Note: the PDK is modified. The flow below ran on IHP SG13G2 with a modified .lib file, in which the cells' delays, pin capacitances and power were randomly rescaled. The results are therefore not those of the original IHP SG13G2. The other PDK files (.lef, .gds, wire RC) are unchanged.

[config.mk]
export PLATFORM = ihp-sg13g2
export DESIGN_NAME = avg_unpool_flat
export DESIGN_NICKNAME = d
export VERILOG_FILES = /design/src/rtl/avg_unpool_if.sv /design/src/rtl/avg_unpool.sv /design/src/flat_wrapper.sv
export SDC_FILE = /design/constraint.sdc
export NUM_CORES = 1
export LEC_CHECK = 0
export BUFFER_PORTS_ARGS = -buffer_cell sg13g2_buf_2
export CAP_MARGIN = 5
export CORE_ASPECT_RATIO = 1.4
export CORE_MARGIN = 30
export CORE_UTILIZATION = 55
export DETAILED_ROUTE_END_ITERATION = 10
export LIB_FILES = /design/modified/sg13g2_stdcell_typ_1p20V_25C.lib
export PLACE_DENSITY = 0.74
export SYNTH_ARGS = -nofsm -noshare
export SYNTH_HDL_FRONTEND = slang
export SYNTH_SLANG_ARGS = --single-unit
[constraint.sdc]
create_clock -name clk -period 1.6 [get_ports clk]
set_input_delay 0.08 -clock clk [delete_from_list [all_inputs] [get_ports clk]]
set_output_delay 0.08 -clock clk [all_outputs]
set_load 0.005 [all_outputs]
[src/rtl/avg_unpool_if.sv]
// rtl/avg_unpool_if.sv - stream and status signals of the 2x2 un-pooling block
interface avg_unpool_if;
    logic        in_valid;
    logic        in_ready;
    logic [15:0] in_data;
    logic        out_valid;
    logic        out_ready;
    logic [15:0] out_data;
    logic        out_last;
    logic        busy;

    // Producer/consumer side: feeds the pooled map, drains the un-pooled map
    modport master (
        output in_valid, in_data, out_ready,
        input  in_ready, out_valid, out_data, out_last, busy
    );

    // Block side
    modport slave (
        input  in_valid, in_data, out_ready,
        output in_ready, out_valid, out_data, out_last, busy
    );
endinterface

[src/rtl/avg_unpool.sv]
// rtl/avg_unpool.sv - streaming FP16 2x2 un-pooling; AVG_UNPOOL_SCALE_EN adds the x0.25 scale
module avg_unpool #(
    parameter int IN_W = 14,
    parameter int IN_H = 14
) (
    input  logic       clk,
    input  logic       rst,
    avg_unpool_if.slave bus
);
    localparam int CW = (IN_W > 1) ? $clog2(IN_W) : 1;
    localparam int RW = (IN_H > 1) ? $clog2(IN_H) : 1;
    localparam logic [CW-1:0] COL_LAST = CW'(IN_W - 1);
    localparam logic [RW-1:0] ROW_LAST = RW'(IN_H - 1);

    typedef enum logic {
        ROW_A,
        ROW_B
    } state_t;

    state_t        state_q, state_d;
    logic [CW-1:0] col_q, col_d;
    logic [RW-1:0] row_q, row_d;
    logic          dup_q, dup_d;
    logic          out_valid_q, out_valid_d;
    logic [15:0]   out_data_q, out_data_d;
    logic          busy_q, busy_d;

    logic [15:0]   buf_q [IN_W];
    logic          buf_we;
    logic [CW-1:0] buf_waddr;
    logic [CW-1:0] col_inc;
    logic [15:0]   scaled;
    logic          in_ready;
    logic          in_accept;
    logic          out_hs;

`ifdef AVG_UNPOOL_SCALE_EN
    // Exact FP16 multiply by 0.25 (constant 16'h3400): exponent drops by two,
    // results that fall below the normal range round to nearest-even.
    function automatic logic [15:0] float_mult_quarter(input logic [15:0] x);
        logic [4:0]  e;
        logic [10:0] sig;
        logic [10:0] q;
        logic        rb;
        logic        st;
        e = x[14:10];
        if (e == 5'd31) begin
            return x;
        end
        if (e >= 5'd3) begin
            return {x[15], e - 5'd2, x[9:0]};
        end
        sig = (e == 5'd0) ? {1'b0, x[9:0]} : {1'b1, x[9:0]};
        if (e == 5'd2) begin
            q  = sig >> 1;
            rb = sig[0];
            st = 1'b0;
        end else begin
            q  = sig >> 2;
            rb = sig[1];
            st = sig[0];
        end
        if (rb && (st || q[0])) begin
            q = q + 11'd1;
        end
        // a carry into bit 10 lands in the exponent field, giving the smallest normal
        return {x[15], 4'b0000, q};
    endfunction

    assign scaled = float_mult_quarter(bus.in_data);
`else
    assign scaled = bus.in_data;
`endif

    assign col_inc   = col_q + CW'(1);
    // A new element may only follow the second copy of a non-final column of ROW_A
    assign in_ready  = !rst && (state_q == ROW_A) &&
                       (!out_valid_q || (bus.out_ready && dup_q && (col_q != COL_LAST)));
    assign in_accept = bus.in_valid && in_ready;
    assign out_hs    = out_valid_q && bus.out_ready;

    assign bus.in_ready  = in_ready;
    assign bus.out_valid = out_valid_q;
    assign bus.out_data  = out_data_q;
    assign bus.busy      = busy_q;
    assign bus.out_last  = out_valid_q && (state_q == ROW_B) && (row_q == ROW_LAST) &&
                           (col_q == COL_LAST) && dup_q;

    // Next-state logic for the row/copy sequencer and the output register
    always_comb begin
        state_d     = state_q;
        col_d       = col_q;
        row_d       = row_q;
        dup_d       = dup_q;
        out_valid_d = out_valid_q;
        out_data_d  = out_data_q;
        busy_d      = busy_q;
        buf_we      = 1'b0;
        buf_waddr   = col_q;
        case (state_q)
            ROW_A: begin
                if (out_hs) begin
                    if (!dup_q) begin
                        dup_d = 1'b1;
                    end else if (col_q == COL_LAST) begin
                        state_d    = ROW_B;
                        col_d      = '0;
                        dup_d      = 1'b0;
                        out_data_d = buf_q[0];
                    end else begin
                        col_d       = col_inc;
                        out_valid_d = 1'b0;
                    end
                end
                // col_d already points at the slot for a back-to-back element
                if (in_accept) begin
                    buf_we      = 1'b1;
                    buf_waddr   = col_d;
                    out_data_d  = scaled;
                    out_valid_d = 1'b1;
                    dup_d       = 1'b0;
                    busy_d      = 1'b1;
                end
            end
            ROW_B: begin
                if (out_hs) begin
                    if (!dup_q) begin
                        dup_d = 1'b1;
                    end else if (col_q == COL_LAST) begin
                        state_d     = ROW_A;
                        col_d       = '0;
                        dup_d       = 1'b0;
                        out_valid_d = 1'b0;
                        if (row_q == ROW_LAST) begin
                            row_d  = '0;
                            busy_d = 1'b0;
                        end else begin
                            row_d = row_q + RW'(1);
                        end
                    end else begin
                        col_d      = col_inc;
                        dup_d      = 1'b0;
                        out_data_d = buf_q[col_inc];
                    end
                end
            end
            default: begin
                state_d = ROW_A;
            end
        endcase
    end

    // Sequencer and output registers; reset aborts any frame in flight
    always_ff @(posedge clk or posedge rst) begin
        if (rst) begin
            state_q     <= ROW_A;
            col_q       <= '0;
            row_q       <= '0;
            dup_q       <= 1'b0;
            out_valid_q <= 1'b0;
            out_data_q  <= 16'h0000;
            busy_q      <= 1'b0;
        end else begin
            state_q     <= state_d;
            col_q       <= col_d;
            row_q       <= row_d;
            dup_q       <= dup_d;
            out_valid_q <= out_valid_d;
            out_data_q  <= out_data_d;
            busy_q      <= busy_d;
        end
    end

    // Row buffer holds the already-scaled row for the ROW_B replay
    always_ff @(posedge clk) begin
        if (buf_we) begin
            buf_q[buf_waddr] <= scaled;
        end
    end
endmodule

[src/flat_wrapper.sv]
// flat-port wrapper written by rule: the top's interface ports become plain ports
module avg_unpool_flat 
#(
    parameter int IN_W = 14,
    parameter int IN_H = 14
)
  (clk, rst, bus_in_valid, bus_in_data, bus_out_ready, bus_in_ready, bus_out_valid, bus_out_data, bus_out_last, bus_busy);
  avg_unpool_if bus_i ();
  input  logic clk;
  input  logic rst;
  input wire logic [$bits(bus_i.in_valid)-1:0] bus_in_valid;
  input wire logic [$bits(bus_i.in_data)-1:0] bus_in_data;
  input wire logic [$bits(bus_i.out_ready)-1:0] bus_out_ready;
  output wire logic [$bits(bus_i.in_ready)-1:0] bus_in_ready;
  output wire logic [$bits(bus_i.out_valid)-1:0] bus_out_valid;
  output wire logic [$bits(bus_i.out_data)-1:0] bus_out_data;
  output wire logic [$bits(bus_i.out_last)-1:0] bus_out_last;
  output wire logic [$bits(bus_i.busy)-1:0] bus_busy;
  assign bus_i.in_valid = bus_in_valid;
  assign bus_i.in_data = bus_in_data;
  assign bus_i.out_ready = bus_out_ready;
  assign bus_in_ready = bus_i.in_ready;
  assign bus_out_valid = bus_i.out_valid;
  assign bus_out_data = bus_i.out_data;
  assign bus_out_last = bus_i.out_last;
  assign bus_busy = bus_i.busy;
  avg_unpool #(.IN_W(IN_W), .IN_H(IN_H)) u_core (.clk(clk), .rst(rst), .bus(bus_i));
endmodule
[ihp-sg13g2_excerpts/config.mk]
# Excerpt of ihp-sg13g2/config.mk
# A value set with ?= is a default, which the design's own settings replace.
export DONT_USE_CELLS += \
sg13g2_lgcp_1 \
sg13g2_sighold \
sg13g2_slgcp_1 \
sg13g2_dfrbp_2
export IO_PLACER_V ?= Metal2
export IO_PLACER_H ?= Metal3
export CORE_MARGIN ?= 17.5
export PLACE_DENSITY ?= 0.65
export MIN_ROUTING_LAYER    ?= Metal2
export MAX_ROUTING_LAYER    ?= Metal5
[ihp-sg13g2_excerpts/tech.lef]
# Excerpt of ihp-sg13g2/lef/sg13g2_tech.lef
LAYER Metal2
  TYPE ROUTING ;
  DIRECTION VERTICAL ;
  PITCH 0.48 ;
  WIDTH 0.20 ;
END Metal2
LAYER Metal3
  TYPE ROUTING ;
  DIRECTION HORIZONTAL ;
  PITCH 0.42 ;
  WIDTH 0.20 ;
END Metal3
LAYER Metal4
  TYPE ROUTING ;
  DIRECTION VERTICAL ;
  PITCH 0.48 ;
  WIDTH 0.20 ;
END Metal4
LAYER Metal5
  TYPE ROUTING ;
  DIRECTION HORIZONTAL ;
  PITCH 0.42 ;
  WIDTH 0.20 ;
END Metal5
# Excerpt of ihp-sg13g2/lef/sg13g2_stdcell.lef
SITE CoreSite
  CLASS CORE ;
  SIZE 0.48 BY 3.78 ;
END CoreSite
[ihp-sg13g2_excerpts/setRC.tcl]
# Excerpt of ihp-sg13g2/setRC.tcl
# kohm/um and pF/um, for estimates until the routed wires are extracted.
set_layer_rc -layer Metal2 -resistance 2.53519E-03 -capacitance 1.69121E-04
set_layer_rc -layer Metal3 -resistance 1.54329E-03 -capacitance 1.82832E-04
set_layer_rc -layer Metal4 -resistance 6.31424E-04 -capacitance 1.66454E-04
set_layer_rc -layer Metal5 -resistance 6.84051E-04 -capacitance 8.57431E-05
set_wire_rc -signal -resistance 2.07259E-03 -capacitance 1.73072E-04
set_wire_rc -clock -resistance 2.48603E-03 -capacitance 1.44812E-04
[ihp-sg13g2_excerpts/modified/cells.lib]
/* modified .lib: these are not the original PDK's values */
/* An excerpt, not the whole library; the values are the modified ones that the flow read. It holds,
   for a selection of cell families, the type with the most instances after synthesis of the first
   run. It also covers part of the worst setup path after layout of the first run. Some of that
   path's arcs have their delay table, with only the index points near the path's slews and loads.
   Of an arc's conditions, only those that set its delay on the path are kept. Further tables are
   examples, with their first few index points only. Other cells, attributes and tables are omitted.
   */
/* /design/modified/sg13g2_stdcell_typ_1p20V_25C.lib (modified) */
library (sg13g2_stdcell_typ_1p20V_25C) {
  delay_model : table_lookup;
  capacitive_load_unit (1,pf);
  leakage_power_unit : "1pW";
  time_unit : "1ns";
  voltage_unit : "1V";
  input_threshold_pct_fall : 50;
  input_threshold_pct_rise : 50;
  nom_voltage : 1.2;
  output_threshold_pct_fall : 50;
  output_threshold_pct_rise : 50;
  slew_lower_threshold_pct_fall : 20;
  slew_lower_threshold_pct_rise : 20;
  slew_upper_threshold_pct_fall : 80;
  slew_upper_threshold_pct_rise : 80;
  power_lut_template (POWER_7x7ds1) {
    variable_1 : input_transition_time;
    variable_2 : total_output_net_capacitance;
  }
  lu_table_template (TIMING_DELAY_7x7ds1) {
    variable_1 : input_net_transition;
    variable_2 : total_output_net_capacitance;
  }
  power_lut_template (passive_POWER_7x1ds1) {
    variable_1 : input_transition_time;
  }
  cell (sg13g2_a21oi_1) {
    area : 9.072;
    cell_leakage_power : 135.083;
    pin (Y) {
      direction : "output";
      function : "!((A1*A2)+B1)";
      timing () {
        related_pin : "A1";
        timing_sense : negative_unate;
        timing_type : combinational;
        cell_rise (TIMING_DELAY_7x7ds1) {
          index_1 ("0.0966, 0.174, 0.3294");
          index_2 ("0.001, 0.0234, 0.039");
          values ( \
            "0.050127, 0.145702, 0.208117", \
            "0.0598483, 0.164532, 0.227741", \
            "0.0719263, 0.19774, 0.265096" \
          );
        }
      }
    }
    pin (A1) {
      direction : "input";
      capacitance : 0.00253169;
      rise_capacitance : 0.00250817;
      fall_capacitance : 0.00255521;
    }
    pin (A2) {
      direction : "input";
      capacitance : 0.00256157;
      rise_capacitance : 0.00260049;
      fall_capacitance : 0.00252265;
    }
    pin (B1) {
      direction : "input";
      capacitance : 0.00241776;
      rise_capacitance : 0.00247699;
      fall_capacitance : 0.00235854;
    }
  }
  cell (sg13g2_and2_1) {
    area : 9.072;
    cell_leakage_power : 125.225;
    pin (X) {
      direction : "output";
      function : "(A*B)";
    }
    pin (A) {
      direction : "input";
      capacitance : 0.00241543;
      rise_capacitance : 0.00241715;
      fall_capacitance : 0.0024137;
    }
    pin (B) {
      direction : "input";
      capacitance : 0.00240931;
      rise_capacitance : 0.00246002;
      fall_capacitance : 0.0023586;
    }
  }
  cell (sg13g2_and3_1) {
    area : 12.7008;
    pin (X) {
      direction : "output";
      function : "(A*B*C)";
      timing () {
        related_pin : "C";
        timing_sense : positive_unate;
        timing_type : combinational;
        cell_rise (TIMING_DELAY_7x7ds1) {
          index_1 ("0.0186, 0.0966");
          index_2 ("0.0234, 0.039, 0.0648");
          values ( \
            "0.146226, 0.182393, 0.241182", \
            "0.170569, 0.206656, 0.26551" \
          );
        }
      }
    }
    pin (A) {
      direction : "input";
      capacitance : 0.00240893;
      rise_capacitance : 0.00240217;
      fall_capacitance : 0.00241569;
    }
    pin (B) {
      direction : "input";
      capacitance : 0.00238869;
      rise_capacitance : 0.0024287;
      fall_capacitance : 0.00234868;
    }
    pin (C) {
      direction : "input";
      capacitance : 0.00239636;
      rise_capacitance : 0.00244778;
      fall_capacitance : 0.00234493;
    }
  }
  cell (sg13g2_buf_1) {
    area : 7.2576;
    cell_leakage_power : 190.848;
    pin (X) {
      direction : "output";
      function : "A";
      timing () {
        related_pin : "A";
        timing_sense : positive_unate;
        timing_type : combinational;
        cell_rise (TIMING_DELAY_7x7ds1) {
          index_1 ("0.0186, 0.0966");
          index_2 ("0.001, 0.0234, 0.039");
          values ( \
            "0.0352876, 0.0818736, 0.112813", \
            "0.0589118, 0.105952, 0.136941" \
          );
        }
      }
    }
    pin (A) {
      direction : "input";
      capacitance : 0.00269343;
      rise_capacitance : 0.00272835;
      fall_capacitance : 0.00265852;
    }
  }
  cell (sg13g2_dfrbpq_1) {
    area : 48.9888;
    cell_leakage_power : 602.409;
    pin (Q) {
      direction : "output";
      function : "IQ";
      timing () {
        related_pin : "CLK";
        timing_sense : non_unate;
        timing_type : rising_edge;
        cell_rise (TIMING_DELAY_7x7ds1) {
          index_1 ("0.0186, 0.0966, 0.174");
          index_2 ("0.001, 0.0234, 0.039");
          values ( \
            "0.178196, 0.252574, 0.301954", \
            "0.221027, 0.29606, 0.345573", \
            "0.250289, 0.325185, 0.374685" \
          );
        }
      }
    }
    pin (CLK) {
      direction : "input";
      capacitance : 0.00276968;
      rise_capacitance : 0.00296935;
      fall_capacitance : 0.00253673;
      internal_power () {
        rise_power (passive_POWER_7x1ds1) {
          index_1 ("0.0186, 0.0966, 0.174");
          values ( \
            "0.0169016, 0.0163106, 0.016351" \
          );
        }
      }
    }
    pin (D) {
      direction : "input";
      capacitance : 0.00141962;
      rise_capacitance : 0.00140953;
      fall_capacitance : 0.00142972;
    }
    pin (RESET_B) {
      direction : "input";
      capacitance : 0.00508666;
      rise_capacitance : 0.00509659;
      fall_capacitance : 0.00507838;
    }
    ff (IQ,IQN) {
      clear : "RESET_B'";
      clocked_on : "CLK";
      next_state : "D";
    }
  }
  cell (sg13g2_inv_1) {
    area : 5.4432;
    cell_leakage_power : 112.146;
    pin (Y) {
      direction : "output";
      function : "!(A)";
      timing () {
        related_pin : "A";
        timing_sense : negative_unate;
        timing_type : combinational;
        cell_rise (TIMING_DELAY_7x7ds1) {
          index_1 ("0.0186, 0.0966");
          index_2 ("0.001, 0.0234");
          values ( \
            "0.0164518, 0.0679175", \
            "0.0318667, 0.101903" \
          );
        }
      }
    }
    pin (A) {
      direction : "input";
      capacitance : 0.00344094;
      rise_capacitance : 0.00350304;
      fall_capacitance : 0.00337885;
    }
  }
  cell (sg13g2_mux2_1) {
    area : 18.144;
    cell_leakage_power : 357.192;
    pin (X) {
      direction : "output";
      function : "(!S*A0)+(S*A1)";
      timing () {
        related_pin : "S";
        timing_sense : negative_unate;
        timing_type : combinational;
        when : "(A0 * !A1)";
        cell_rise (TIMING_DELAY_7x7ds1) {
          index_1 ("0.0966, 0.174, 0.3294");
          index_2 ("0.001, 0.0234, 0.039");
          values ( \
            "0.0893178, 0.130925, 0.157144", \
            "0.101744, 0.143336, 0.169507", \
            "0.119381, 0.161011, 0.187219" \
          );
        }
      }
      internal_power () {
        related_pin : "S";
        rise_power (POWER_7x7ds1) {
          index_1 ("0.0186, 0.0966, 0.174");
          index_2 ("0.001, 0.0234");
          values ( \
            "0.0106198, 0.0110651", \
            "0.010513, 0.0109357", \
            "0.0104764, 0.0108163" \
          );
        }
      }
    }
    pin (A0) {
      direction : "input";
      capacitance : 0.00350349;
      rise_capacitance : 0.00355699;
      fall_capacitance : 0.00344998;
    }
    pin (A1) {
      direction : "input";
      capacitance : 0.00363461;
      rise_capacitance : 0.00368789;
      fall_capacitance : 0.00358132;
    }
    pin (S) {
      direction : "input";
      capacitance : 0.00636339;
      rise_capacitance : 0.0064217;
      fall_capacitance : 0.00630508;
    }
  }
  cell (sg13g2_nand2_1) {
    area : 7.2576;
    cell_leakage_power : 146.242;
    pin (Y) {
      direction : "output";
      function : "!(A*B)";
    }
    pin (A) {
      direction : "input";
      capacitance : 0.00328996;
      rise_capacitance : 0.00333751;
      fall_capacitance : 0.00324241;
    }
    pin (B) {
      direction : "input";
      capacitance : 0.00339506;
      rise_capacitance : 0.00352947;
      fall_capacitance : 0.00326063;
    }
  }
  cell (sg13g2_nand2_2) {
    area : 10.8864;
    pin (Y) {
      direction : "output";
      function : "!(A*B)";
      timing () {
        related_pin : "B";
        timing_sense : negative_unate;
        timing_type : combinational;
        cell_fall (TIMING_DELAY_7x7ds1) {
          index_1 ("0.0966, 0.174, 0.3294");
          index_2 ("0.001, 0.0468");
          values ( \
            "0.0642382, 0.190571", \
            "0.0792135, 0.225907", \
            "0.0979302, 0.283921" \
          );
        }
      }
    }
    pin (A) {
      direction : "input";
      capacitance : 0.00637445;
      rise_capacitance : 0.00648001;
      fall_capacitance : 0.00626889;
    }
    pin (B) {
      direction : "input";
      capacitance : 0.00651297;
      rise_capacitance : 0.00678563;
      fall_capacitance : 0.0062403;
    }
  }
  cell (sg13g2_nor2_1) {
    area : 7.2576;
    cell_leakage_power : 139.311;
    pin (Y) {
      direction : "output";
      function : "!(A+B)";
      timing () {
        related_pin : "A";
        timing_sense : negative_unate;
        timing_type : combinational;
        cell_rise (TIMING_DELAY_7x7ds1) {
          index_1 ("0.0186, 0.0966");
          index_2 ("0.001, 0.0234, 0.039");
          values ( \
            "0.0356557, 0.146979, 0.223292", \
            "0.055769, 0.173434, 0.250003" \
          );
        }
      }
    }
    pin (A) {
      direction : "input";
      capacitance : 0.00346638;
      rise_capacitance : 0.00343389;
      fall_capacitance : 0.00349887;
    }
    pin (B) {
      direction : "input";
      capacitance : 0.00332773;
      rise_capacitance : 0.00341176;
      fall_capacitance : 0.00324369;
    }
  }
  cell (sg13g2_o21ai_1) {
    area : 9.072;
    cell_leakage_power : 151.968;
    pin (Y) {
      direction : "output";
      function : "!((A1+A2)*B1)";
      timing () {
        related_pin : "A1";
        timing_sense : negative_unate;
        timing_type : combinational;
        cell_rise (TIMING_DELAY_7x7ds1) {
          index_1 ("0.0186, 0.0966, 0.174");
          index_2 ("0.001, 0.0234, 0.039");
          values ( \
            "0.0668415, 0.223627, 0.330984", \
            "0.0953483, 0.256032, 0.363672", \
            "0.113884, 0.283765, 0.391799" \
          );
        }
      }
      internal_power () {
        related_pin : "B1";
        rise_power (POWER_7x7ds1) {
          index_1 ("0.0186, 0.0966");
          index_2 ("0.001, 0.0234, 0.039");
          values ( \
            "0.00186423, 0.00242956, 0.00242117", \
            "0.00169541, 0.00216974, 0.00221264" \
          );
        }
      }
    }
    pin (A1) {
      direction : "input";
      capacitance : 0.00279839;
      rise_capacitance : 0.00287527;
      fall_capacitance : 0.0027215;
    }
    pin (A2) {
      direction : "input";
      capacitance : 0.0027727;
      rise_capacitance : 0.00292786;
      fall_capacitance : 0.00261754;
    }
    pin (B1) {
      direction : "input";
      capacitance : 0.00266399;
      rise_capacitance : 0.00273868;
      fall_capacitance : 0.0025893;
    }
  }
  cell (sg13g2_or2_1) {
    area : 9.072;
    cell_leakage_power : 180.385;
    pin (X) {
      direction : "output";
      function : "(A+B)";
      timing () {
        related_pin : "A";
        timing_sense : positive_unate;
        timing_type : combinational;
        cell_rise (TIMING_DELAY_7x7ds1) {
          index_1 ("0.0186, 0.0966");
          index_2 ("0.001, 0.0234, 0.039");
          values ( \
            "0.0377657, 0.0819685, 0.111069", \
            "0.0626654, 0.107219, 0.136354" \
          );
        }
      }
    }
    pin (A) {
      direction : "input";
      capacitance : 0.00288844;
      rise_capacitance : 0.00287738;
      fall_capacitance : 0.00289948;
    }
    pin (B) {
      direction : "input";
      capacitance : 0.00268763;
      rise_capacitance : 0.00274828;
      fall_capacitance : 0.00262697;
    }
  }
  cell (sg13g2_tiehi) {
    area : 7.2576;
    cell_leakage_power : 72.002;
    pin (L_HI) {
      direction : "output";
      function : "1";
    }
  }
  cell (sg13g2_xnor2_1) {
    area : 14.5152;
    cell_leakage_power : 305.784;
    pin (Y) {
      direction : "output";
      function : "!(A^B)";
      timing () {
        related_pin : "A";
        timing_sense : non_unate;
        timing_type : combinational;
        cell_rise (TIMING_DELAY_7x7ds1) {
          index_1 ("0.0186, 0.0966, 0.174");
          index_2 ("0.001, 0.0234");
          values ( \
            "0.0533082, 0.182687", \
            "0.080299, 0.214211", \
            "0.0970663, 0.24144" \
          );
        }
      }
    }
    pin (A) {
      direction : "input";
      capacitance : 0.00640884;
      rise_capacitance : 0.00644668;
      fall_capacitance : 0.006371;
    }
    pin (B) {
      direction : "input";
      capacitance : 0.00580067;
      rise_capacitance : 0.00582496;
      fall_capacitance : 0.00577639;
    }
  }
}
Results with the modified .lib:
* Word-level counts from Yosys, hierarchy flattened
Memories as Yosys holds them, arrays and structs flattened.
Index checks and enable logic that the tools add are counted.
** Storage, ports and cells
- Word-level logic and storage cells :: 86
- Memories kept :: 1
- Register bits after elaboration :: 28
- Input port bits :: 20
- RAM bits :: 224
- Output and inout port bits :: 20
** Cells by class
- Equal/unequal tests :: 13
- Bitwise logic cells :: 1
- Reduce and logical (&&, ||, !) cells :: 18
- Mux-type cells :: 44
- $add $sub $neg :: 2
** Memory list
- u_core.buf_q :: words 14, width 16, rd ports 2, clocked after memory_dff 0, wr ports 1, line avg_unpool.sv:28 : logic [15:0] buf_q [IN_W];
** Operators with widths (number)
- 2-to-1 mux 16 bit :: 7
- case mux 16 bit (2 select lines) :: 1
- 2-to-1 mux 1 bit :: 26
- 2-to-1 mux 4 bit :: 6
- AND reduction 6 bit :: 2
- logical AND 1 bit :: 10
- inequality test 2 bit (second input constant) :: 5
- adder 4 x 1 -> 4 bit (second input constant) :: 2
- equality test 4 bit (second input constant) :: 2
- case mux 1 bit (2 select lines) :: 4
- inequality test 3 x 1 -> 1 bit (second input constant) :: 2
- inequality test 3 x 2 -> 1 bit (second input constant) :: 2
- AND reduction 5 bit :: 1
- inequality test 4 bit (second input constant) :: 1
- AND reduction 4 bit :: 1
- logical NOT 1 bit :: 2
- inequality test 2 x 1 -> 1 bit (second input constant) :: 1
- AND reduction 2 bit :: 1
- logical OR 1 bit :: 1
- inverter 1 bit :: 1

* Longest topological paths before layout
Gate-level depths: netlist of the first run.
- Depth after elaboration :: 9
- Gate-level depth with buffers :: 12
- Depth with buffers taken out :: 6

* Worst setup path before layout of the first run
OpenSTA, ideal clock, no wires.
- Kind :: reg-to-reg
- Start :: register u_core.col_q[1]
- End :: memory u_core.buf_q[7][10]
- Data required time :: 1.466 ns
- Setup time :: 0.134 ns
- Stages on the path, launching flop included :: 11
- Setup slack :: 0.287 ns
- Arrival :: 1.179 ns
- Period minus slack after synthesis :: 1.313 ns
- Buffers on the path :: 4
- Cell sequence :: dfrbpq_1 > buf_8 > nand3_1 > xnor2_1 > o21ai_1 > and3_1 > buf_4 > and3_2 > buf_8 > buf_16 > mux2_1
** Between the ends
- Longest elaborated chain between the ends :: 9
- Elaborated cells between the ends (all ways) :: 16
- Those cells by class :: add/sub (1); eq/ne (2); mux (9); reduce/logical (4)
** RTL lines
- start: declaration :: line avg_unpool.sv:21 : logic [CW-1:0] col_q, col_d;
- start signal: assignment :: line avg_unpool.sv:165 : col_q <= col_d;
- branches (longest 9 deep; another with adder 4 x 1 -> 4 bit)
- end: declaration :: line avg_unpool.sv:28
Several ways; the timed one is not identified.

* Worst setup path in the final report of the first run
- Start :: register u_core.col_q[1]
- End :: memory u_core.buf_q[1][7]
The elaborated chain is that of the path after synthesis.

* The excerpt's cells in the synthesized netlist of the first run
** Instances and area
- dfrbpq_1 :: number 252, area of all instances 12345.2 um^2
- mux2_1 :: number 252, area of all instances 4572.3 um^2
- o21ai_1 :: number 76, area of all instances 689.5 um^2
- buf_1 :: number 68, area of all instances 493.5 um^2
- a21oi_1 :: number 44, area of all instances 399.2 um^2
- nand2_1 :: number 33, area of all instances 239.5 um^2
- nor2_1 :: number 23, area of all instances 166.9 um^2
- and2_1 :: number 20, area of all instances 181.4 um^2
- or2_1 :: number 15, area of all instances 136.1 um^2
- inv_1 :: number 15, area of all instances 81.6 um^2
- xnor2_1 :: number 6, area of all instances 87.1 um^2
- and3_1 :: number 3, area of all instances 38.1 um^2
- nand2_2 :: number 3, area of all instances 32.7 um^2
- tiehi :: number 1, area of all instances 7.3 um^2
- other types (19) :: number 180, area of all instances 3007.4 um^2
- all cells :: number 991, area of all instances 22477.7 um^2

* Slew, load and delay along the final worst setup path of the first run
With extracted wires. A load is pins plus wire; the timer also models wire resistance, so a delay can differ from the table's value at that load.
** Launch
- Kind :: reg-to-reg
- Clock arrival at the launching flip-flop :: 0.2090 ns
** Arc by arc
- dfrbpq_1 :: pins CLK->Q, edges rise->rise, wire delay to the input 0.0000 ns, slew at the input 0.0189 ns, output load 0.0174 pF, cell delay 0.2325 ns, arrival at the output 0.4415 ns
- buf_1 :: pins A->X, edges rise->rise, wire delay to the input 0.0003 ns, slew at the input 0.0893 ns, output load 0.0225 pF, cell delay 0.1017 ns, arrival at the output 0.5435 ns
- buf_1 :: pins A->X, edges rise->rise, wire delay to the input 0.0002 ns, slew at the input 0.0704 ns, output load 0.0264 pF, cell delay 0.1038 ns, arrival at the output 0.6475 ns
- nand4_1 :: pins D->Y, edges rise->fall, wire delay to the input 0.0001 ns, slew at the input 0.0808 ns, output load 0.0033 pF, cell delay 0.1365 ns, arrival at the output 0.7841 ns
- a21oi_1 :: pins A1->Y, edges fall->rise, wire delay to the input 0.0000 ns, slew at the input 0.0967 ns, output load 0.0079 pF, cell delay 0.0796 ns, arrival at the output 0.8637 ns
- or2_1 :: pins A->X, edges rise->rise, wire delay to the input 0.0001 ns, slew at the input 0.0713 ns, output load 0.0032 pF, cell delay 0.0589 ns, arrival at the output 0.9227 ns
- and3_1 :: pins C->X, edges rise->rise, wire delay to the input 0.0000 ns, slew at the input 0.0169 ns, output load 0.0381 pF, cell delay 0.1793 ns, arrival at the output 1.1020 ns
- nand2_2 :: pins B->Y, edges rise->fall, wire delay to the input 0.0010 ns, slew at the input 0.1345 ns, output load 0.0338 pF, cell delay 0.1686 ns, arrival at the output 1.2716 ns
- buf_1 :: pins A->X, edges fall->fall, wire delay to the input 0.0008 ns, slew at the input 0.1612 ns, output load 0.0824 pF, cell delay 0.2039 ns, arrival at the output 1.4762 ns
- mux2_1 :: pins S->X, edges fall->rise, wire delay to the input 0.0028 ns, slew at the input 0.1837 ns, output load 0.0043 pF, cell delay 0.1090 ns, arrival at the output 1.5880 ns
** At the end point
- Arrival :: 1.5880 ns
- Data required time :: 1.6729 ns
- Setup slack :: 0.0849 ns

Results with the modified .lib:
==> metrics.md, run 1 <==
| Metric | Value |
|---|---|
| Residual DRC | `0` |
| Port buffer count | `39` |
| Vias in the first global route | `8556` |
| Cell taking the most area after synthesis | `dfrbpq_1` |
| Post-Synthesis Cells | `991` |
| Area post-placement | `24400 um^2` |
| Row count | `63` |
| GR Util Metal4 | `0.386%` |
| Placed insts | `1282` |
| Ys flop type | `dfrbpq_1` |
| Vias post-DR | `8377` |
| Skew final | `0.00793 ns` |
| Worst EP required | `1.67 ns` |
| Final GP Congestion | `0.489` |
| WS Path Type | `reg2reg` |
| CP startpoint kind | `register` |
| Chip Height | `299 um` |
| Top delay family on crit path | `simple AND/OR/NAND/NOR gates` |
| Yosys reg bits | `252` |
| Final period util | `94.7%` |
| Grt ovf | `0` |
| Ant. Diodes | `0` |
| CTS Buf Count | `41` |
| Hold/Removal Path Class | `in2reg` |
| Gr usage total | `8.18%` |
| I/O pins | `40` |
| DRT Metal2 WL | `23700 um` |
| Yosys top cell area share | `54.9%` |
| Metal2 Resource Use GR | `22.0%` |
| R2R depth | `9` |
| P_int | `21.5 mW` |
| Clk sinks | `252` |
| Rel. slew slack | `82.8%` |
| Largest net degree at the start of global routing | `9` |
| Power Dens Cells | `1000 nW/um^2` |
| Bufs on Longest Clock Path | `3` |
| Fill count | `1849` |
| Cell mode on critical path | `buf_1` |
| CP Launch Point | `u_core.col_q[1]` |
| Area contributors post-synth | `dfrbpq_1 55%, mux2_1 20%, mux4_1 4.9%` |
| Postcts setup bufs | `0` |
| Seq pwr share | `57.2%` |
| Max-fanout violation count | `0` |
| FF-to-FF setup slack | `0.08 ns` |
| Critical-path cell list | `buf_1 > buf_1 > nand4_1 > a21oi_1 > or2_1 > and3_1 > nand2_2 > buf_1 > mux2_1` |
| Cell Count, Final, Fillers Out | `1325` |
| WL Metal3 | `17200 um` |
| Clk slew on worst S/H paths | `0.02 ns` |
| Slowest stage delay, CP | `0.23 ns` |
| Startpoint of the worst register-to-register path | `u_core.col_q[1]` |
| HPWL reported at the end of detailed placement | `33100 um` |
| End point of the critical path | `u_core.buf_q[1][7]` |
| CP Max Fanout | `7` |
| Power share of the combinational group | `19.4%` |
| Pre-antenna DRT Iters | `5` |
| Pleak | `1400 nW` |
| Hold slack | `0.0343 ns` |
| First-pass GRT wire length | `64600 um` |
| Most Crowded Layer GR | `Metal2` |
| Multi-input gate area | `8870 um^2` |
| Min Clock Period, post-route | `1.52 ns` |
| Wire length on Metal4 | `1960 um` |
| Share of cells above drive strength 1 | `8.30%` |
| Placeable Area | `40600 um^2` |
| Maxcap violations | `0` |
| Cell variety after synth | `33` |
| Drt total wl | `42900 um` |
| Metal3 GRT Util | `11.6%` |
| Initial antenna violation count | `0` |
| Average wire per standard cell | `32.4 um` |
| Register area share after synthesis | `54.9%` |
| Sequential Area | `12300 um^2` |
| Slew Viols, Final | `0` |
| Max Clock Freq | `660 MHz` |
| Die Area | `69100 um^2` |
| Total power draw | `26.2 mW` |
| VDD IR max | `37.4 mV` |
| Clock share of power | `23.4%` |
| Hold Vio Cnt, Final | `0` |
| Via-to-Cell Ratio | `6.32` |
| Initial Util | `55.4%` |
| Critical path capture point type | `register` |
| Net Sw Power | `4.69 mW` |
| Critical path depth | `9` |
| Post-DRT Antenna Nets | `0` |
| Synthesis-to-finish area growth | `16.2%` |
| Commonest cells post-synth | `252 x dfrbpq_1, 252 x mux2_1, 76 x o21ai_1` |
| Die width | `231 um` |
| Clock Tree Root | `buf_8` |
| # Taps | `0` |
| Syn Std Cell Area | `22500 um^2` |
| CP bufs+invs | `3` |
| CTS tree | `built` |
| Final instance area | `26100 um^2` |
| Mapped Avg Cell Area | `22.7 um^2` |
| Critical path's slowest cell | `dfrbpq_1` |
| Least-Margin Pin Slew | `0.432 ns` |
| Clock Latency Late Sink | `0.21 ns` |
| Worst endpoint data arrival time | `1.59 ns` |
| Final Setup Violations | `0` |
| Switching Share | `17.9%` |
| Iter 0 DRT Violations | `592` |
| H-tree levels | `3` |
| Status | `completed` |
| Ys Warns | `1` |
| Final #Nets | `1346` |
| Reg2reg end | `u_core.buf_q[1][7]` |
-- registers in the layout, indices dropped and copies added (netlist names) --
| signal | cells |
|---|---|
| u_core.bus.out_data | 16 |
| u_core.dup_q | 1 |
| u_core.state_q | 1 |
| u_core.col_q | 4 |
| u_core.bus.out_valid | 1 |
| u_core.buf_q | 224 |
| u_core.row_q | 4 |
| u_core.bus.busy | 1 |
-- layout by cell type, fill, tap and decap left out, types with 2 or more instances in the layout --
master    Yosys  final
buf_2        13     50
nand2b_1     19     18
mux2_1      252    252
a22oi_1      24     24
and3_1        3      3
buf_1        68    122
nand4_1       3      3
o21ai_1      76     76
nand2_2       3      6
buf_16        1     32
mux4_1       29     29
a21o_1        9      9
or3_1         7      7
a221oi_1     17     17
a21oi_1      44     44
nand3_1      10     10
inv_1        15     14
buf_4        16      2
nor3_1       12     12
dfrbpq_1    252    252
nor2_1       23     22
and2_1       20     20
or2_1        15     15
nor2b_1       2      2
tiehi         1    224
buf_8        13     15
xnor2_1       6      6
nand2_1      33     30
-- per-layer routing --
metal | vias to the layer above | share of wire (%)
Metal1 | 4233 | -
Metal4 | 4 | 4.6
Metal2 | 3899 | 55
Metal3 | 241 | 40
Metal5 | - | 0.028
-- cell type report --
cell class | instances | area share (%)
Timing Repair Buffer | 180 | 5.75
Multi-Input combinational cell | 612 | 34.0
Tie cell | 224 | 6.23
Clock buffer | 42 | 6.46
Inverter | 15 | 0.320
Sequential cell | 252 | 47.3
-- how the worst min path moves through the flow --
stage                                from              endpoint  cells past startpoint
after CTS                 bus_in_data[13]  u_core.buf_q[11][13]                      2
after global placement    bus_in_data[13]   u_core.buf_q[9][13]                      2
after detailed placement  bus_in_data[13]   u_core.buf_q[9][13]                      2
final                      bus_in_data[1]   u_core.buf_q[13][1]                      2
after floorplan             bus_out_ready       u_core.bus.busy                      2
after global routing       bus_in_data[1]   u_core.buf_q[13][1]                      2
-- kinds of logic after synthesis --
logic type	after synthesis	synth area share, %
other cells	1	0.0323
simple gates	153	5.98
xor+xnor	7	0.452
buf+inv	126	5.68
flops	252	54.9
mux	281	25.3
compound gates	171	7.67
-- power by group through the flow --
stage	clock (mW)	sequential [mW]	combinational, mW
2_1_floorplan	0	14.9	3.76
3_3_place_gp	0	15.0	4.99
3_5_place_dp	0	15.0	5.04
4_1_cts	6.14	15.0	5.06
5_1_grt	6.38	15.0	5.46
6_report	6.13	15.0	5.08
-- what timing repair did --
item,4_1_cts,5_1_grt
endpoints found under the setup margin,0,30
gates resized for setup,0,6
hold buffers,0,1
endpoints found under the hold margin,0,1
-- metrics by stage --
| stage | utilization, % | setup TNS [ns] | setup slack, ns |
|---|---|---|---|
| after floorplan | - | 0 | 0.287 |
| after global placement | 60.1 | 0 | 0.0898 |
| after detailed placement | 60.1 | 0 | 0.0512 |
| after CTS | 64.3 | 0 | 0.0436 |
| after global routing | 64.4 | -0.00532 | -0.00532 |
| final | 64.4 | 0 | 0.0849 |
-- worst reg2reg max path, stage by stage (launching register included) --
cell,delay [ns]
dfrbpq_1,0.23
buf_1,0.10
buf_1,0.10
nand4_1,0.14
a21oi_1,0.08
or2_1,0.06
and3_1,0.18
nand2_2,0.17
buf_1,0.20
mux2_1,0.11
Note: power is estimated with default switching activity, not from simulation.
==> inputs of run 2 (changes only) <==
REMOVE_ABC_BUFFERS = 1   (was default)
clock period = 1.4 ns   (was 1.6 ns; I/O delays follow)
Results with the modified .lib:
==> run 2 against run 1 <==
  * Sequential power is 14% higher
  * Global-route usage hardly changed
  * Flip-flop and latch count stayed put
  * First-iteration DRC count is 9.6% lower
  * Combinational power is 18% higher
  * Critical path depth stayed put
  * Critical path type unchanged
==> metrics.md, run 2 (same netlist as run 1, synthesis figures left out) <==
| Metric | Value |
|---|---|
| Status | `completed` |
| Final period util | `97.9%` |
| Final GP Congestion | `0.492` |
| Maxcap violations | `0` |
| Total power draw | `30.0 mW` |
| Share of cells above drive strength 1 | `11.3%` |
| Largest net degree at the start of global routing | `9` |
| Max Clock Freq | `730 MHz` |
| Least-Margin Pin Slew | `0.283 ns` |
| Vias in the first global route | `8721` |
| Power Dens Cells | `1140 nW/um^2` |
| Iter 0 DRT Violations | `535` |
| Pleak | `1360 nW` |
| Hold/Removal Path Class | `in2reg` |
| Worst EP required | `1.47 ns` |
| Critical path capture point type | `register` |
| Max FFs per register | `224` |
| Area post-placement | `24500 um^2` |
| Final Setup Violations | `0` |
| Via-to-Cell Ratio | `6.29` |
| Cell Count, Final, Fillers Out | `1340` |
| WHS Path Cells | `2` |
| Post-DRT Antenna Nets | `0` |
| CP Max Fanout | `7` |
| Slew Viols, Final | `0` |
| CP startpoint kind | `register` |
| Vias post-DR | `8428` |
| Critical path depth | `9` |
| Skew final | `0.00568 ns` |
| Initial Util | `55.4%` |
| Bufs on Longest Clock Path | `3` |
| Synthesis-to-finish area growth | `17.3%` |
| Clock share of power | `23.2%` |
| Cell mode on critical path | `buf_1` |
| Ant. Diodes | `0` |
| Critical path's slowest cell | `dfrbpq_1` |
| Die Area | `69100 um^2` |
| Final #Nets | `1361` |
| First-pass GRT wire length | `64600 um` |
| Min Clock Period, post-route | `1.37 ns` |
| Net Sw Power | `5.33 mW` |
| Die width | `231 um` |
| Average wire per standard cell | `32.3 um` |
| Clk sinks | `252` |
| Row count | `63` |
| CTS Buf Count | `41` |
| Max-fanout violation count | `0` |
| Worst endpoint data arrival time | `1.44 ns` |
| Seq pwr share | `56.9%` |
| Grt ovf | `0` |
| # Taps | `0` |
| Slowest stage delay, CP | `0.25 ns` |
| I/O pins | `40` |
| FF-to-FF setup slack | `0.03 ns` |
| Clk slew on worst S/H paths | `0.02 ns` |
| CP bufs+invs | `3` |
| Post-layout util | `65.0%` |
| Chip Height | `299 um` |
| VDD IR max | `20.1 mV` |
| Power share of the combinational group | `19.9%` |
| Pre-antenna DRT Iters | `4` |
| Critical-path cell list | `nand3_1 > buf_1 > xnor2_1 > buf_1 > nand2_1 > and3_1 > nand2_2 > buf_2 > mux2_1` |
| Clock Tree Root | `buf_8` |
| Most frequent cells in the layout | `252 x mux2_1, 252 x dfrbpq_1, 224 x tiehi` |
| Placed insts | `1288` |
| Clock Latency Late Sink | `0.21 ns` |
| P_int | `24.7 mW` |
| Gr usage total | `8.18%` |
| Placeable Area | `40600 um^2` |
| Drt total wl | `43300 um` |
| Final instance area | `26400 um^2` |
| Port buffer count | `39` |
| Hold Vio Cnt, Final | `0` |
| R2R depth | `9` |
| Initial antenna violation count | `0` |
| Switching Share | `17.8%` |
| WS Path Type | `reg2reg` |
| Residual DRC | `0` |
| Post-layout worst setup margin | `0.0300 ns` |
| CTS tree | `built` |
| Top delay family on crit path | `simple AND/OR/NAND/NOR gates` |
| HPWL reported at the end of detailed placement | `31700 um` |
| Pre-CTS setup slack | `-0.158 ns` |
| H-tree levels | `3` |
| Rel. slew slack | `88.7%` |
| Register with the most flip-flops | `u_core.buf_q` |
run 2: cell count changes in the layout (fill, tap and decap cells not counted), moves of 2 or more:
| cell | before | now |
|---|---|---|
| buf_2 | 50 | 79 |
| buf_1 | 122 | 101 |
| nor2_2 | 1 | 3 |
| nor3_1 | 12 | 9 |
| nor2_1 | 22 | 20 |
| nand2_2 | 6 | 8 |
| nor3_2 | 0 | 3 |
| nand2_1 | 30 | 28 |
| buf_4 | 2 | 7 |
run 2: repair_timing:
item                       4_1_cts  5_1_grt
hold endpoints to repair         2        1
setup endpoints to repair       42      194
setup buffers                    1        7
pin swaps                        1        7
resized for setup                1       19
hold buffers                     1        1
run 2: path summary, 6_finish.rpt:
| check | from | to |
|---|---|---|
| max | u_core.col_q[0] | u_core.buf_q[0][10] |
| min | bus_out_ready | u_core.bus.busy |
| max reg2reg | u_core.col_q[0] | u_core.buf_q[0][10] |
| min reg2reg | u_core.buf_q[5][9] | u_core.buf_q[5][9] |
| max in group asynchronous | rst | u_core.bus.out_data[2] |
| min in group asynchronous | rst | u_core.row_q[2] |
run 2: power groups by stage:
stage                     combinational, mW  sequential [mW]  clock, mW
after CTS                              5.81             17.1       7.01
after detailed placement               5.77             17.2          0
final                                  5.98             17.1       6.98
after global routing                   6.39             17.1       7.26
after floorplan                        3.84             17.5          0
after global placement                 5.70             17.2          0
run 2: metrics by stage:
| stage | TNS [ns] | hold WS [ns] |
|---|---|---|
| after global routing | -1.43 | 0.00589 |
| after floorplan | -457.69 | 0.133 |
| after global placement | -1.90 | 0.230 |
| after detailed placement | -2.60 | 0.232 |
| after CTS | 0 | 0.00106 |
| final | 0 | 0.0185 |
run 2: layer usage:
layer | routed length [um] | GRT usage [%]
Metal2 | 23100 | 21.3
Metal3 | 18200 | 12.1
Metal4 | 1980 | 0.399
Metal5 | 0 | 0
run 2: cell type report:
class | instances | area [um^2]
Clock buffer | 42 | 1690
Fill cell | 1887 | 14200
Inverter | 15 | 81.6
Multi-Input combinational cell | 612 | 8910
Sequential cell | 252 | 12300
Tie cell | 224 | 1630
Timing Repair Buffer | 195 | 1730
==> inputs of run 3 (changes only) <==
BUFFER_PORTS_ARGS = -buffer_cell sg13g2_buf_1   (was -buffer_cell sg13g2_buf_2)
PLACE_DENSITY = 0.77   (was 0.74)
clock period = 1.1 ns   (was 1.4 ns; I/O delays follow)
Results with the modified .lib:
==> run 3 against run 2 <==
  * The run now ends with negative setup slack unresolved
  * Worst hold slack improved by 0.036 ns
  * Die area stayed put
  * Register-to-register slack worse by 0.34 ns
  * Clock power is 28% higher
  * Clock-buffer cell count unchanged
  * Routed wire length rose by 11%
  * Maximum frequency down 3.0%
  * Non-clock buffer count increased by 108
==> metrics.md, run 3 (same netlist as run 1, synthesis figures left out) <==
| Metric | Value |
|---|---|
| Status | `finished with violations` |
| Failing checks | `negative setup slack` |
| Max Clock Freq | `708 MHz` |
| Reg2reg end | `u_core.buf_q[12][12]` |
| Total power draw | `40.8 mW` |
| Clk slew on worst S/H paths | `0.02 ns` |
| Pleak | `1320 nW` |
| Final period util | `128%` |
| Vias in the first global route | `9203` |
| Maxcap violations | `0` |
| Setup tns final | `-57.34 ns` |
| Max-fanout violation count | `0` |
| Iter 0 DRT Violations | `789` |
| Power Dens Cells | `1430 nW/um^2` |
| Initial Util | `55.4%` |
| Via-to-Cell Ratio | `6.39` |
| Placeable Area | `40600 um^2` |
| Pre-CTS setup slack | `-0.179 ns` |
| Clock Latency Late Sink | `0.21 ns` |
| Cts hold-fix bufs | `0` |
| Hold/Removal Path Class | `in2reg` |
| Post-layout util | `70.3%` |
| Clock Tree Root | `buf_8` |
| Least-Margin Pin Slew | `0.226 ns` |
| Worst endpoint data arrival time | `1.49 ns` |
| Pre-antenna DRT Iters | `4` |
| H-tree levels | `3` |
| Hold Vio Cnt, Final | `0` |
| Rel. slew slack | `91.0%` |
| Min Clock Period, post-route | `1.41 ns` |
| Die width | `231 um` |
| HPWL reported at the end of detailed placement | `33600 um` |
| Final #Nets | `1469` |
| Chip Height | `299 um` |
| Register with the most flip-flops | `u_core.buf_q` |
| FF-to-FF setup slack | `-0.31 ns` |
| Post-layout worst setup margin | `-0.312 ns` |
| Average wire per standard cell | `33.3 um` |
| Skew final | `0.00985 ns` |
| CP startpoint kind | `register` |
| Slew Viols, Final | `0` |
| R2R depth | `11` |
| VDD IR max | `18.0 mV` |
| Final GP Congestion | `0.513` |
| Initial antenna violation count | `0` |
| Worst EP required | `1.17 ns` |
| # Taps | `0` |
| Gr usage total | `8.60%` |
| CTS tree | `built` |
| Critical path capture point type | `register` |
| I/O pins | `40` |
| Fill count | `1644` |
| Cell Count, Final, Fillers Out | `1448` |
| Final Setup Violations | `247` |
| Vias post-DR | `9256` |
| Post-DRT Antenna Nets | `0` |
| Startpoint of the worst register-to-register path | `u_core.col_q[2]` |
| CP Launch Point | `u_core.col_q[2]` |
| Drt total wl | `48200 um` |
| Die Area | `69100 um^2` |
| End point of the critical path | `u_core.buf_q[12][12]` |
| RSZ-0062 raised after global routing | `true` |
| Grt ovf | `0` |
| Bufs on Longest Clock Path | `3` |
| Commonest non-fill, non-tap cell in the layout | `mux2_1` |
| Max FFs per register | `224` |
| Synthesis-to-finish area growth | `27.0%` |
| Most frequent cells in the layout | `252 x mux2_1, 249 x dfrbpq_1, 224 x tiehi` |
| Row count | `63` |
| Ant. Diodes | `0` |
| Share of cells above drive strength 1 | `15.9%` |
| Clk sinks | `252` |
| Largest net degree at the start of global routing | `9` |
| Port buffer count | `39` |
| WS Path Type | `reg2reg` |
| CTS Buf Count | `41` |
| CP Max Fanout | `6` |
| First-pass GRT wire length | `68300 um` |
| Placed insts | `1350` |
| Residual DRC | `0` |
==> run 3: metal layers <==
layer | track usage, % | wire length, um | share of wire, %
Metal2 | 22.2 | 25900 | 54
Metal3 | 12.6 | 19300 | 40
Metal4 | 0.746 | 3000 | 6.2
Metal5 | 0 | 0 | 0
==> run 3: worst min-delay path by stage <==
stage	start	end	slack [ns]	depth (start not counted)
after floorplan	bus_out_ready	u_core.bus.busy	0.12	1
after global placement	bus_in_data[10]	u_core.buf_q[6][10]	0.26	2
after detailed placement	bus_in_data[10]	u_core.buf_q[6][10]	0.26	2
after CTS	bus_in_data[10]	u_core.buf_q[6][10]	0.02	2
after global routing	bus_in_data[1]	u_core.buf_q[3][1]	0.03	2
final	bus_in_data[10]	u_core.buf_q[6][10]	0.05	2
==> run 3: cell type report <==
type / count / area, um^2 / area share [%]
inverter: 15 / 83.5 / 0.292
timing repair buffer: 303 / 3810 / 13.3
tie: 224 / 1630 / 5.70
clock buffer: 42 / 1690 / 5.91
sequential: 252 / 12400 / 43.3
multi-input combinational: 612 / 8980 / 31.5
==> run 3: what timing repair did <==
| action | CTS | global route |
|---|---|---|
| pin swaps | 22 | 40 |
| hold endpoints to repair | 0 | 0 |
| endpoints found under the setup margin | 246 | 247 |
| resized for setup | 83 | 74 |
| setup buffers | 31 | 30 |
==> run 3: power by group <==
group          switching [mW]  internal [mW]
Combinational            4.29           5.86
Sequential              0.457           21.3
Clock                    2.82           6.13
==> run 3: stage by stage <==
stage	cell area [um^2]	hold slack [ns]
after floorplan	22900	0.118
after global placement	25400	0.258
after detailed placement	25400	0.258
after CTS	27800	0.0185
after global routing	28500	0.0265
final	28500	0.0542
==> run 3: critical path: stages (launching register included) <==
cell      delay (ns)
dfrbpq_1        0.21
nand3_1         0.18
xnor2_1         0.15
buf_1           0.09
buf_1           0.06
a22oi_1         0.07
nor3_2          0.09
buf_2           0.08
buf_1           0.06
nand2_2         0.10
buf_4           0.11
mux2_1          0.09
